File: config.mk
export PLATFORM = ihp-sg13g2
export DESIGN_NAME = uart_irq_aggregator
export DESIGN_NICKNAME = d
export VERILOG_FILES = /design/src/rtl/uart_irq_aggregator_pkg.sv /design/src/rtl/uart_irq_aggregator_prio_enc.sv /design/src/rtl/uart_irq_aggregator.sv
export SDC_FILE = /design/constraint.sdc
export NUM_CORES = 1
export LEC_CHECK = 0
export BUFFER_PORTS_ARGS = -buffer_cell sg13g2_buf_2
export CAP_MARGIN = 40
export CORE_MARGIN = 25
export CORE_UTILIZATION = 40
export DETAILED_ROUTE_END_ITERATION = 10
export PLACE_DENSITY = 0.7
export SLEW_MARGIN = 10
export SYNTH_ARGS = -nofsm -noshare
export SYNTH_HDL_FRONTEND = slang
export SYNTH_SLANG_ARGS = --single-unit
File: constraint.sdc
create_clock -name clk_i -period 1.6 [get_ports clk_i]
set_input_delay 0.08 -clock clk_i [delete_from_list [all_inputs] [get_ports clk_i]]
set_output_delay 0.08 -clock clk_i [all_outputs]
set_load 0.02 [all_outputs]
File: src/rtl/uart_irq_aggregator_pkg.sv
// Shared types and constants for the UART interrupt aggregator: the sideband
// struct it consumes, the source index map and the register offsets.
package uart_irq_aggregator_pkg;

  localparam int unsigned TL_DW      = 32;
  localparam int unsigned UartIrqNum = 9;
  localparam logic [3:0]  IrqIdNone  = 4'hF;

  localparam int unsigned OffsState  = 32'h00;
  localparam int unsigned OffsEnable = 32'h04;
  localparam int unsigned OffsTest   = 32'h08;
  localparam int unsigned OffsId     = 32'h0C;
  localparam int unsigned OffsOvfCnt = 32'h10;

  typedef enum logic [3:0] {
    IdxTxWatermark = 4'd0,
    IdxTxEmpty     = 4'd1,
    IdxRxWatermark = 4'd2,
    IdxTxDone      = 4'd3,
    IdxRxOverflow  = 4'd4,
    IdxRxFrameErr  = 4'd5,
    IdxRxBreakErr  = 4'd6,
    IdxRxTimeout   = 4'd7,
    IdxRxParityErr = 4'd8
  } uart_irq_idx_e;

  typedef struct packed {
    logic tx;
    logic tx_en;
    logic rx_idle;
    logic intr_rx_parity_err;
    logic intr_rx_timeout;
    logic intr_rx_break_err;
    logic intr_rx_frame_err;
    logic intr_rx_overflow;
    logic intr_tx_done;
    logic intr_rx_watermark;
    logic intr_tx_empty;
    logic intr_tx_watermark;
  } uart_sideband_o_t;

endpackage

File: src/rtl/uart_irq_aggregator_prio_enc.sv
// Lowest-index-wins priority encoder with a valid flag; generic so other
// peripheral aggregators can reuse it.
module irq_prio_enc #(
  parameter int unsigned Width = 9,
  parameter int unsigned IdW   = $clog2(Width)
) (
  input  logic [Width-1:0] req_i,
  output logic             valid_o,
  output logic [IdW-1:0]   idx_o
);

  always_comb begin
    valid_o = |req_i;
    idx_o   = '0;
    // Scan downwards so the lowest set index is the last assignment.
    for (int i = Width - 1; i >= 0; i--) begin
      if (req_i[i]) idx_o = IdW'(i);
    end
  end

endmodule

File: src/rtl/uart_irq_aggregator.sv
// Aggregates the nine UART interrupt lines into sticky, maskable pending bits,
// drives one registered interrupt plus source ID, and exposes a register port.
module uart_irq_aggregator
  import uart_irq_aggregator_pkg::*;
#(
  parameter int unsigned CntW  = 16,
  parameter int unsigned AddrW = 5
) (
  input  logic                 clk_i,
  input  logic                 rst_i,
  input  uart_sideband_o_t     uart_sb_i,
  input  logic                 reg_req_i,
  input  logic                 reg_we_i,
  input  logic [AddrW-1:0]     reg_addr_i,
  input  logic [TL_DW-1:0]     reg_wdata_i,
  output logic                 reg_rvalid_o,
  output logic [TL_DW-1:0]     reg_rdata_o,
  output logic                 reg_err_o,
  output logic                 irq_o,
  output logic [3:0]           irq_id_o
);

  localparam int unsigned NumSrc = UartIrqNum;

  logic [NumSrc-1:0] src;
  logic [NumSrc-1:0] rise;
  logic [NumSrc-1:0] prev_p0;
  logic [NumSrc-1:0] pending_p0;
  logic [NumSrc-1:0] enable_p0;
  logic [NumSrc-1:0] active;
  logic [NumSrc-1:0] clr_mask;
  logic [NumSrc-1:0] set_mask;
  logic [CntW-1:0]   ovf_cnt_p0;
  logic              ovf_rise;
  logic              addr_ok;
  logic              wr_state, wr_enable, wr_test, wr_cnt;
  logic [TL_DW-1:0]  rd_data;
  logic              enc_valid;
  logic [3:0]        enc_idx;
  logic              unused_ok;

  assign src = {uart_sb_i.intr_rx_parity_err, uart_sb_i.intr_rx_timeout,
                uart_sb_i.intr_rx_break_err,  uart_sb_i.intr_rx_frame_err,
                uart_sb_i.intr_rx_overflow,   uart_sb_i.intr_tx_done,
                uart_sb_i.intr_rx_watermark,  uart_sb_i.intr_tx_empty,
                uart_sb_i.intr_tx_watermark};

  assign unused_ok = ^{reg_wdata_i[TL_DW-1:NumSrc], uart_sb_i.tx,
                       uart_sb_i.tx_en, uart_sb_i.rx_idle};

  assign rise     = src & ~prev_p0;
  assign ovf_rise = rise[IdxRxOverflow];

  // Misaligned or past-the-end accesses are rejected without side effects.
  assign addr_ok   = (reg_addr_i[1:0] == 2'b00) && (reg_addr_i <= AddrW'(OffsOvfCnt));
  assign wr_state  = reg_req_i && reg_we_i && addr_ok && (reg_addr_i == AddrW'(OffsState));
  assign wr_enable = reg_req_i && reg_we_i && addr_ok && (reg_addr_i == AddrW'(OffsEnable));
  assign wr_test   = reg_req_i && reg_we_i && addr_ok && (reg_addr_i == AddrW'(OffsTest));
  assign wr_cnt    = reg_req_i && reg_we_i && addr_ok && (reg_addr_i == AddrW'(OffsOvfCnt));

  assign clr_mask = wr_state ? reg_wdata_i[NumSrc-1:0] : '0;
  assign set_mask = rise | (wr_test ? reg_wdata_i[NumSrc-1:0] : '0);

  always_comb begin
    rd_data = '0;
    if (reg_addr_i == AddrW'(OffsState))       rd_data = TL_DW'(pending_p0);
    else if (reg_addr_i == AddrW'(OffsEnable)) rd_data = TL_DW'(enable_p0);
    else if (reg_addr_i == AddrW'(OffsId))     rd_data = TL_DW'(irq_id_o);
    else if (reg_addr_i == AddrW'(OffsOvfCnt)) rd_data = TL_DW'(ovf_cnt_p0);
  end

  // Stage p0: edge history, pending, enable and overflow counter
  always_ff @(posedge clk_i) begin
    if (rst_i) begin
      prev_p0    <= '0;
      pending_p0 <= '0;
      enable_p0  <= '0;
      ovf_cnt_p0 <= '0;
    end else begin
      prev_p0    <= src;
      pending_p0 <= (pending_p0 & ~clr_mask) | set_mask;
      if (wr_enable) enable_p0 <= reg_wdata_i[NumSrc-1:0];
      if (wr_cnt) begin
        ovf_cnt_p0 <= ovf_rise ? CntW'(1) : '0;
      end else if (ovf_rise && (ovf_cnt_p0 != {CntW{1'b1}})) begin
        ovf_cnt_p0 <= ovf_cnt_p0 + CntW'(1);
      end
    end
  end

  assign active = pending_p0 & enable_p0;

  irq_prio_enc #(
    .Width (NumSrc),
    .IdW   (4)
  ) u_prio_enc (
    .req_i   (active),
    .valid_o (enc_valid),
    .idx_o   (enc_idx)
  );

  // Stage p1: registered interrupt outputs and register response
  always_ff @(posedge clk_i) begin
    if (rst_i) begin
      irq_o        <= 1'b0;
      irq_id_o     <= IrqIdNone;
      reg_rvalid_o <= 1'b0;
      reg_rdata_o  <= '0;
      reg_err_o    <= 1'b0;
    end else begin
      irq_o        <= enc_valid;
      irq_id_o     <= enc_valid ? enc_idx : IrqIdNone;
      reg_rvalid_o <= reg_req_i;
      reg_rdata_o  <= (reg_req_i && !reg_we_i && addr_ok) ? rd_data : '0;
      reg_err_o    <= reg_req_i && !addr_ok;
    end
  end

endmodule

File: ihp-sg13g2_excerpts/config.mk
# From ihp-sg13g2/config.mk (excerpt)
# The design's config.mk overrides what is set with ?=.
export DONT_USE_CELLS += \
sg13g2_lgcp_1 \
sg13g2_sighold \
sg13g2_slgcp_1 \
sg13g2_dfrbp_2
export IO_PLACER_V ?= Metal2
export IO_PLACER_H ?= Metal3
export CORE_MARGIN ?= 17.5
export PLACE_DENSITY ?= 0.65
export MIN_ROUTING_LAYER    ?= Metal2
export MAX_ROUTING_LAYER    ?= Metal5
File: ihp-sg13g2_excerpts/tech.lef
# From ihp-sg13g2/lef/sg13g2_tech.lef (excerpt)
LAYER Metal2
  TYPE ROUTING ;
  DIRECTION VERTICAL ;
  PITCH 0.48 ;
  WIDTH 0.20 ;
END Metal2
LAYER Metal3
  TYPE ROUTING ;
  DIRECTION HORIZONTAL ;
  PITCH 0.42 ;
  WIDTH 0.20 ;
END Metal3
LAYER Metal4
  TYPE ROUTING ;
  DIRECTION VERTICAL ;
  PITCH 0.48 ;
  WIDTH 0.20 ;
END Metal4
LAYER Metal5
  TYPE ROUTING ;
  DIRECTION HORIZONTAL ;
  PITCH 0.42 ;
  WIDTH 0.20 ;
END Metal5
# From ihp-sg13g2/lef/sg13g2_stdcell.lef (excerpt)
SITE CoreSite
  CLASS CORE ;
  SIZE 0.48 BY 3.78 ;
END CoreSite
File: ihp-sg13g2_excerpts/setRC.tcl
# From ihp-sg13g2/setRC.tcl (excerpt)
# Resistance in kohm and capacitance in pF, per um of wire. Final timing uses extracted values instead.
set_layer_rc -layer Metal2 -resistance 2.53519E-03 -capacitance 1.69121E-04
set_layer_rc -layer Metal3 -resistance 1.54329E-03 -capacitance 1.82832E-04
set_layer_rc -layer Metal4 -resistance 6.31424E-04 -capacitance 1.66454E-04
set_layer_rc -layer Metal5 -resistance 6.84051E-04 -capacitance 8.57431E-05
set_wire_rc -signal -resistance 2.07259E-03 -capacitance 1.73072E-04
set_wire_rc -clock -resistance 2.48603E-03 -capacitance 1.44812E-04
File: ihp-sg13g2_excerpts/cells.lib
/* An excerpt, not the whole library; the values are those that the flow read. Cells: for some kinds
   of gate, the type with the most instances after synthesis. It also covers part of the worst setup
   path after synthesis. Delay tables are given for some arcs of that path. Other cells, attributes
   and tables are omitted. */
/* ihp-sg13g2/lib/sg13g2_stdcell_typ_1p20V_25C.lib */
library (sg13g2_stdcell_typ_1p20V_25C) {
  delay_model : table_lookup;
  capacitive_load_unit (1,pf);
  leakage_power_unit : "1pW";
  time_unit : "1ns";
  voltage_unit : "1V";
  input_threshold_pct_fall : 50;
  input_threshold_pct_rise : 50;
  nom_temperature : 25;
  nom_voltage : 1.2;
  output_threshold_pct_fall : 50;
  output_threshold_pct_rise : 50;
  slew_lower_threshold_pct_fall : 20;
  slew_lower_threshold_pct_rise : 20;
  slew_upper_threshold_pct_fall : 80;
  slew_upper_threshold_pct_rise : 80;
  operating_conditions (sg13g2_stdcell_typ_1p20V_25C) {
    process : 1;
    temperature : 25;
    voltage : 1.2;
  }
  lu_table_template (TIMING_DELAY_7x7ds1) {
    variable_1 : input_net_transition;
    variable_2 : total_output_net_capacitance;
  }
  cell (sg13g2_buf_1) {
    area : 7.2576;
    cell_leakage_power : 110.317;
    pin (X) {
      direction : "output";
      function : "A";
    }
    pin (A) {
      direction : "input";
      capacitance : 0.00226339;
      rise_capacitance : 0.00229273;
      fall_capacitance : 0.00223405;
    }
  }
  cell (sg13g2_dfrbpq_1) {
    area : 48.9888;
    cell_leakage_power : 510.516;
    pin (Q) {
      direction : "output";
      function : "IQ";
    }
    pin (CLK) {
      direction : "input";
      capacitance : 0.00276968;
      rise_capacitance : 0.00296935;
      fall_capacitance : 0.00253673;
    }
    pin (D) {
      direction : "input";
      capacitance : 0.00141962;
      rise_capacitance : 0.00140953;
      fall_capacitance : 0.00142972;
    }
    pin (RESET_B) {
      direction : "input";
      capacitance : 0.00508666;
      rise_capacitance : 0.00509659;
      fall_capacitance : 0.00507838;
    }
    ff (IQ,IQN) {
      clear : "RESET_B'";
      clocked_on : "CLK";
      next_state : "D";
    }
  }
  cell (sg13g2_inv_1) {
    area : 5.4432;
    cell_leakage_power : 63.0032;
    pin (Y) {
      direction : "output";
      function : "!(A)";
    }
    pin (A) {
      direction : "input";
      capacitance : 0.00286745;
      rise_capacitance : 0.0029192;
      fall_capacitance : 0.00281571;
    }
  }
  cell (sg13g2_nand3_1) {
    area : 9.072;
    pin (Y) {
      direction : "output";
      function : "!(A*B*C)";
      timing () {
        related_pin : "B";
        timing_sense : negative_unate;
        timing_type : combinational;
        cell_fall (TIMING_DELAY_7x7ds1) {
          index_1 ("0.0186, 0.0966, 0.174, 0.3294, 0.6408, 1.263, 2.5074");
          index_2 ("0.001, 0.0234, 0.039, 0.0648, 0.108, 0.18, 0.3");
          values ( \
            "0.0533148, 0.188643, 0.281644, 0.435409, 0.692412, 1.12095, 1.83511", \
            "0.0793009, 0.223065, 0.316535, 0.470481, 0.727995, 1.15692, 1.87092", \
            "0.0964369, 0.254611, 0.349713, 0.504202, 0.761771, 1.19054, 1.9057", \
            "0.119542, 0.308527, 0.411013, 0.569884, 0.82877, 1.25777, 1.97299", \
            "0.151558, 0.395689, 0.514605, 0.689952, 0.960926, 1.39386, 2.10871", \
            "0.19783, 0.52577, 0.675432, 0.886294, 1.19177, 1.65365, 2.38264", \
            "0.268195, 0.709684, 0.911292, 1.18024, 1.55747, 2.09096, 2.88425" \
          );
        }
      }
    }
    pin (A) {
      direction : "input";
      capacitance : 0.00287977;
      rise_capacitance : 0.00291574;
      fall_capacitance : 0.0028438;
    }
    pin (B) {
      direction : "input";
      capacitance : 0.00300949;
      rise_capacitance : 0.00311491;
      fall_capacitance : 0.00290407;
    }
    pin (C) {
      direction : "input";
      capacitance : 0.00297917;
      rise_capacitance : 0.00310025;
      fall_capacitance : 0.00285809;
    }
  }
  cell (sg13g2_nor4_1) {
    area : 10.8864;
    pin (Y) {
      direction : "output";
      function : "!(A+B+C+D)";
      timing () {
        related_pin : "C";
        timing_sense : negative_unate;
        timing_type : combinational;
        cell_rise (TIMING_DELAY_7x7ds1) {
          index_1 ("0.0186, 0.0966, 0.174, 0.3294, 0.6408, 1.263, 2.5074");
          index_2 ("0.001, 0.0234, 0.039, 0.0648, 0.108, 0.18, 0.3");
          values ( \
            "0.0976314, 0.364548, 0.54786, 0.850522, 1.35733, 2.20188, 3.60953", \
            "0.121566, 0.390387, 0.574334, 0.877756, 1.38513, 2.22972, 3.63807", \
            "0.138547, 0.414868, 0.598958, 0.902999, 1.41077, 2.25563, 3.66303", \
            "0.163263, 0.464243, 0.65016, 0.954189, 1.46602, 2.3075, 3.71508", \
            "0.196513, 0.553397, 0.750414, 1.06015, 1.56927, 2.41505, 3.82401", \
            "0.248166, 0.692321, 0.918785, 1.25439, 1.78005, 2.62844, 4.03674", \
            "0.331906, 0.897811, 1.17703, 1.5711, 2.1554, 3.04668, 4.46944" \
          );
        }
      }
    }
    pin (A) {
      direction : "input";
      capacitance : 0.00298675;
      rise_capacitance : 0.0029524;
      fall_capacitance : 0.00302109;
    }
    pin (B) {
      direction : "input";
      capacitance : 0.003003;
      rise_capacitance : 0.00299387;
      fall_capacitance : 0.00301212;
    }
    pin (C) {
      direction : "input";
      capacitance : 0.00297233;
      rise_capacitance : 0.00298617;
      fall_capacitance : 0.00295848;
    }
    pin (D) {
      direction : "input";
      capacitance : 0.00283259;
      rise_capacitance : 0.00292446;
      fall_capacitance : 0.00274073;
    }
  }
}
The excerpt's cells in the synthesized netlist
{"cell": "dfrbpq_1", "n": 66, "total_area_um2": 3233.3}
{"cell": "inv_1", "n": 34, "total_area_um2": 185.1}
{"cell": "buf_1", "n": 30, "total_area_um2": 217.7}
{"cell": "nand3_1", "n": 7, "total_area_um2": 63.5}
{"cell": "nor4_1", "n": 2, "total_area_um2": 21.8}
{"cell": "other types (25)", "n": 201, "total_area_um2": 2198.2}
{"cell": "all cells", "n": 340, "total_area_um2": 5919.6}

Slew, load and delay along the worst setup path after synthesis
No wires, ideal clock.
{"block": "synth_path_start", "kind": "register -> register", "launch_clock_arrival_ns": 0.0000}
{"cell": "dfrbpq_1", "pins": "CLK->Q", "edges": "rise->rise", "input_slew_ns": 0.0000, "fanout": 6, "load_cap_pF": 0.0176, "cell_delay_ns": 0.1956, "t_out_ns": 0.1956}
{"cell": "nand3_1", "pins": "B->Y", "edges": "rise->fall", "input_slew_ns": 0.0809, "fanout": 4, "load_cap_pF": 0.0164, "cell_delay_ns": 0.1720, "t_out_ns": 0.3676}
{"cell": "or4_1", "pins": "C->X", "edges": "fall->fall", "input_slew_ns": 0.1609, "fanout": 1, "load_cap_pF": 0.0036, "cell_delay_ns": 0.2196, "t_out_ns": 0.5872}
{"cell": "buf_4", "pins": "A->X", "edges": "fall->fall", "input_slew_ns": 0.0451, "fanout": 8, "load_cap_pF": 0.0238, "cell_delay_ns": 0.0911, "t_out_ns": 0.6783}
{"cell": "nor4_1", "pins": "C->Y", "edges": "fall->rise", "input_slew_ns": 0.0338, "fanout": 2, "load_cap_pF": 0.0081, "cell_delay_ns": 0.1871, "t_out_ns": 0.8654}
{"cell": "mux2_1", "pins": "S->X", "edges": "rise->fall", "input_slew_ns": 0.2133, "fanout": 1, "load_cap_pF": 0.0014, "cell_delay_ns": 0.2022, "t_out_ns": 1.0676}
{"block": "synth_capture", "arrival_time_ns": 1.0676, "required_time_ns": 1.4782, "setup_slack_ns": 0.4105}

==> results.py <==
metrics = {
    "drt": {
        "ant_nets": 0,
        "vias": 2643,
        "via_per_inst": 5.203,
        "dr.pass1.iters": 4,
        "wl_per_cell_um": 21.81,
        "remaining_drc_errors": 0,
        "drt_wl_total_um": 11080,
        "drt_iter0_drc": 138,
    },
    "die": {
        "row_count": 31,
        "start_util": 0.4177,
        "dieArea_um2": 29470,
        "taps": 0,
        "die_y_um": 171.7,
        "die_width_um": 171.7,
        "pin_count": 92,
        "coreArea_um2": 14170,
    },
    "placement": {
        "hpwl_um": 8694,
        "place.gp.congestion": 0.5497,
        "place.port_buffers": 49,
    },
    "synth": {
        "yosysSeqAreaShare": 0.5462,
        "synth_warnings": 1,
        "syn_area_per_cell_um2": 17.41,
        "synth_top_area_cell": "dfrbpq_1",
        "ys_types": 30,
        "synth_seq_cells": 66,
        "synth_area_um2": 5920,
        "synth_top_area_frac": 0.5462,
        "synth_cells": 340,
        "synth_top_cells_by_area": "dfrbpq_1 55%, mux2_1 7.7%, a22oi_1 4.0%, nor3_1 4.0%, buf_1 3.7%",
    },
    "sta": {
        "whs_ns": 0.02706,
        "setup_viol": 0,
        "tightest_slew_ns": 0.3629,
        "setup_tns_ns": 0,
        "drv_fanout": 1,
        "relSlewSlack": 0.8553,
        "rsz0062_at_grt": "false",
        "min_period_ns": 1.370,
        "fmax_mhz": 730.2,
        "slew_violations": 0,
        "fin_skew_ns": 0.003853,
        "fin_crit_sh": 0.8559,
        "hold_viol_final": 0,
    },
    "critical_path": {
        "path_max_fanout": 8,
        "critPathLaunchType": "flop",
        "crit_slowest_cell": "or4_1",
        "cp-end-kind": "flop",
        "arrival_ns": 1.58,
        "ff2ff_setup_slack_ns": 0.23,
        "cp.required_ns": 1.81,
        "crit_type": "reg -> reg",
        "crit-reg2reg-capture": "ovf_cnt_p0[12]",
        "worst-path-buf-inv": 0,
        "crit_path_cell_trace": "nand3_1 -> or4_1 -> nor4_1 -> mux2_1",
        "r2r_start": "ovf_cnt_p0[0]",
        "r2r_cells": 4,
        "slowest_delay_ns": 0.33,
        "cp_top_family": "simple AND/OR/NAND/NOR gates",
    },
    "power": {
        "p_per_area_nw_per_um2": 484.8,
        "power.leakage_nw": 442.3,
        "p_seq_frac": 0.611,
        "p_comb_frac": 0.051,
        "p_int_mw": 3.120,
        "p_sw_frac": 0.1611,
        "clkPwrFrac": 0.338,
        "power_switching_uw": 599.2,
        "ir_drop_mv": 7.531,
    },
    "global_routing": {
        "grt_max_degree": 17,
        "grt_pass1_wl_um": 18050,
        "grt_pass1_vias": 2874,
        "grt_antenna_before_repair": 0,
        "track_usage": 0.05458,
        "grt-ovfl-total": 0,
    },
    "final_layout": {
        "multi_input_area_um2": 2237,
        "fillers": 810,
        "final_util": 0.5413,
        "seqCellArea_um2": 3233,
        "diodes": 0,
        "fin_nets": 549,
        "syn_to_final_growth_pct": 29.60,
        "drive_gt1_frac": 0.1476,
    },
    "hold_path": {
        "hold_class": "in -> reg",
        "holdCritStartpoint": "rst_i",
        "min_path_cells": 3,
        "whs_endpoint": "reg_rvalid_o",
    },
    "cts": {
        "cts_sinks": 66,
        "cts_resized": 0,
        "clk_pin_slew_ns": 0.03,
        "clkLatencyLatePin_ns": 0.33,
        "cts_buffers": 17,
        "cts_buffer_depth": 2,
        "postCtsSetupBuffers": 0,
        "root_buffer": "buf_4",
        "cts_tree": "done",
        "htreeDepth": 4,
    },
    "job": {
        "maxCapViolCount": 0,
    },
    "status": {
        "violations": "max-fanout violations",
        "outcome": "finished, violations left",
    },
}
==> power by group through the flow <==
stage                     registers (mW)  clock network (mW)  logic (mW)
after floorplan                     2.29                   0       0.106
after global placement              2.30                   0       0.145
after detailed placement            2.30                   0       0.149
after CTS                           2.27                1.30       0.181
after global routing                2.28                1.38       0.211
final                               2.27                1.26       0.188
==> cell usage in the layout, fill, tap and decap left out <==
| cell | count |
|---|---|
| dfrbpq_1 | 66 |
| tiehi | 66 |
| buf_2 | 51 |
| inv_1 | 48 |
| nor3_1 | 26 |
| mux2_1 | 25 |
| a21oi_1 | 23 |
| dlygate4sd3_1 | 23 |
| a22oi_1 | 22 |
| nor2b_1 | 21 |
| o21ai_1 | 16 |
| tielo | 16 |
| buf_8 | 16 |
| buf_1 | 16 |
| and2_1 | 13 |
| nand2_1 | 11 |
| nor2_1 | 9 |
| nand3_1 | 7 |
| nand4_1 | 6 |
| nor4_2 | 4 |
| a221oi_1 | 4 |
| and3_1 | 3 |
| nand2b_1 | 3 |
| and4_1 | 3 |
| or2_1 | 2 |
| nor4_1 | 2 |
| nor3_2 | 1 |
| or4_1 | 1 |
| or3_2 | 1 |
| nand3b_1 | 1 |
| mux2_2 | 1 |
| buf_4 | 1 |
==> tightest hold or removal path: cells and delay by family <==
kind,cells,cell delay (ns)
buffers and inverters,2,0.13
AND/OR/NAND/NOR,1,0.11
==> sequential cells by signal, indices dropped and copies added, names as in the netlist <==
| signal | cells |
|---|---|
| reg_rdata_o | 16 |
| pending_p0 | 9 |
| enable_p0 | 9 |
| reg_err_o | 1 |
| ovf_cnt_p0 | 16 |
| prev_p0 | 9 |
| irq_id_o | 4 |
| reg_rvalid_o | 1 |
| irq_o | 1 |
==> per-stage QoR <==
| stage | cell area, µm² | cells | setup slack (ns) | power [mW] |
|---|---|---|---|---|
| 6_report | 7673 | 508 | 0.2305 | 3.720 |
| 5_1_grt | 7673 | 508 | 0.1313 | 3.861 |
| 3_3_place_gp | 6829 | 454 | 0.2647 | 2.440 |
| 2_1_floorplan | 6501 | 420 | 0.4105 | 2.396 |
| 4_1_cts | 7657 | 507 | 0.2444 | 3.751 |
| 3_5_place_dp | 6829 | 454 | 0.2530 | 2.445 |
==> logic make-up after synthesis <==
family | count (synthesis) | share of synthesized area
and+or+nand+nor | 114 | 0.1879
buffers and inverters | 67 | 0.07356
DFF | 66 | 0.5462
AOI/OAI and AO/OA | 65 | 0.1099
muxes | 26 | 0.08000
other | 2 | 0.002452
==> cell usage after synthesis <==
library cell and count:
mux2_2 1, and2_1 13, tielo 1, or4_1 1, dfrbpq_1 66, inv_1 34
or2_1 2, nor2b_1 21, buf_2 2, nand3_1 7, nor4_1 2, nand3b_1 1
mux2_1 25, and3_1 3, buf_1 30, a21oi_1 23, nand2_1 11, buf_4 1
nor2_1 9, a22oi_1 22, o21ai_1 16, nor4_2 4, nand4_1 6, nand2b_1 3
or3_2 1, a221oi_1 4, nor3_2 1, tiehi 1, nor3_1 26, and4_1 3
==> worst max path at each step <==
stage                     cells after the start  slack (ns)          start        endpoint
final                                         4        0.23  ovf_cnt_p0[0]  ovf_cnt_p0[12]
after global placement                        4        0.26  ovf_cnt_p0[1]  ovf_cnt_p0[12]
after global routing                          4        0.13  ovf_cnt_p0[7]  ovf_cnt_p0[10]
after floorplan                               5        0.41  ovf_cnt_p0[1]  ovf_cnt_p0[12]
after detailed placement                      4        0.25  ovf_cnt_p0[1]  ovf_cnt_p0[12]
after CTS                                     4        0.24  ovf_cnt_p0[1]  ovf_cnt_p0[12]
==> cell type report <==
cell class	instances	share of cell area
clock buffer	17	0.05108
clock inverter	14	0.009931
inverter	34	0.02412
multi-input combinational	205	0.2916
sequential	66	0.4214
tie	82	0.07756
timing repair buffer	90	0.1244
==> metal layers <==
layer | global-route usage | wire length [µm] | share of wire | up-vias
Metal1 | - | - | - | 1466
Metal2 | 0.1335 | 5618 | 0.51 | 1125
Metal3 | 0.08937 | 5265 | 0.48 | 52
Metal4 | 0 | 195 | 0.018 | 0
Metal5 | 0 | 0 | 0 | -
==> timing repair <==
action | in CTS | in global routing
setup endpoints to repair | 0 | 0
hold buffers | 22 | 1
hold endpoints to repair | 23 | 1
Note: power is estimated with default switching activity, not from simulation.
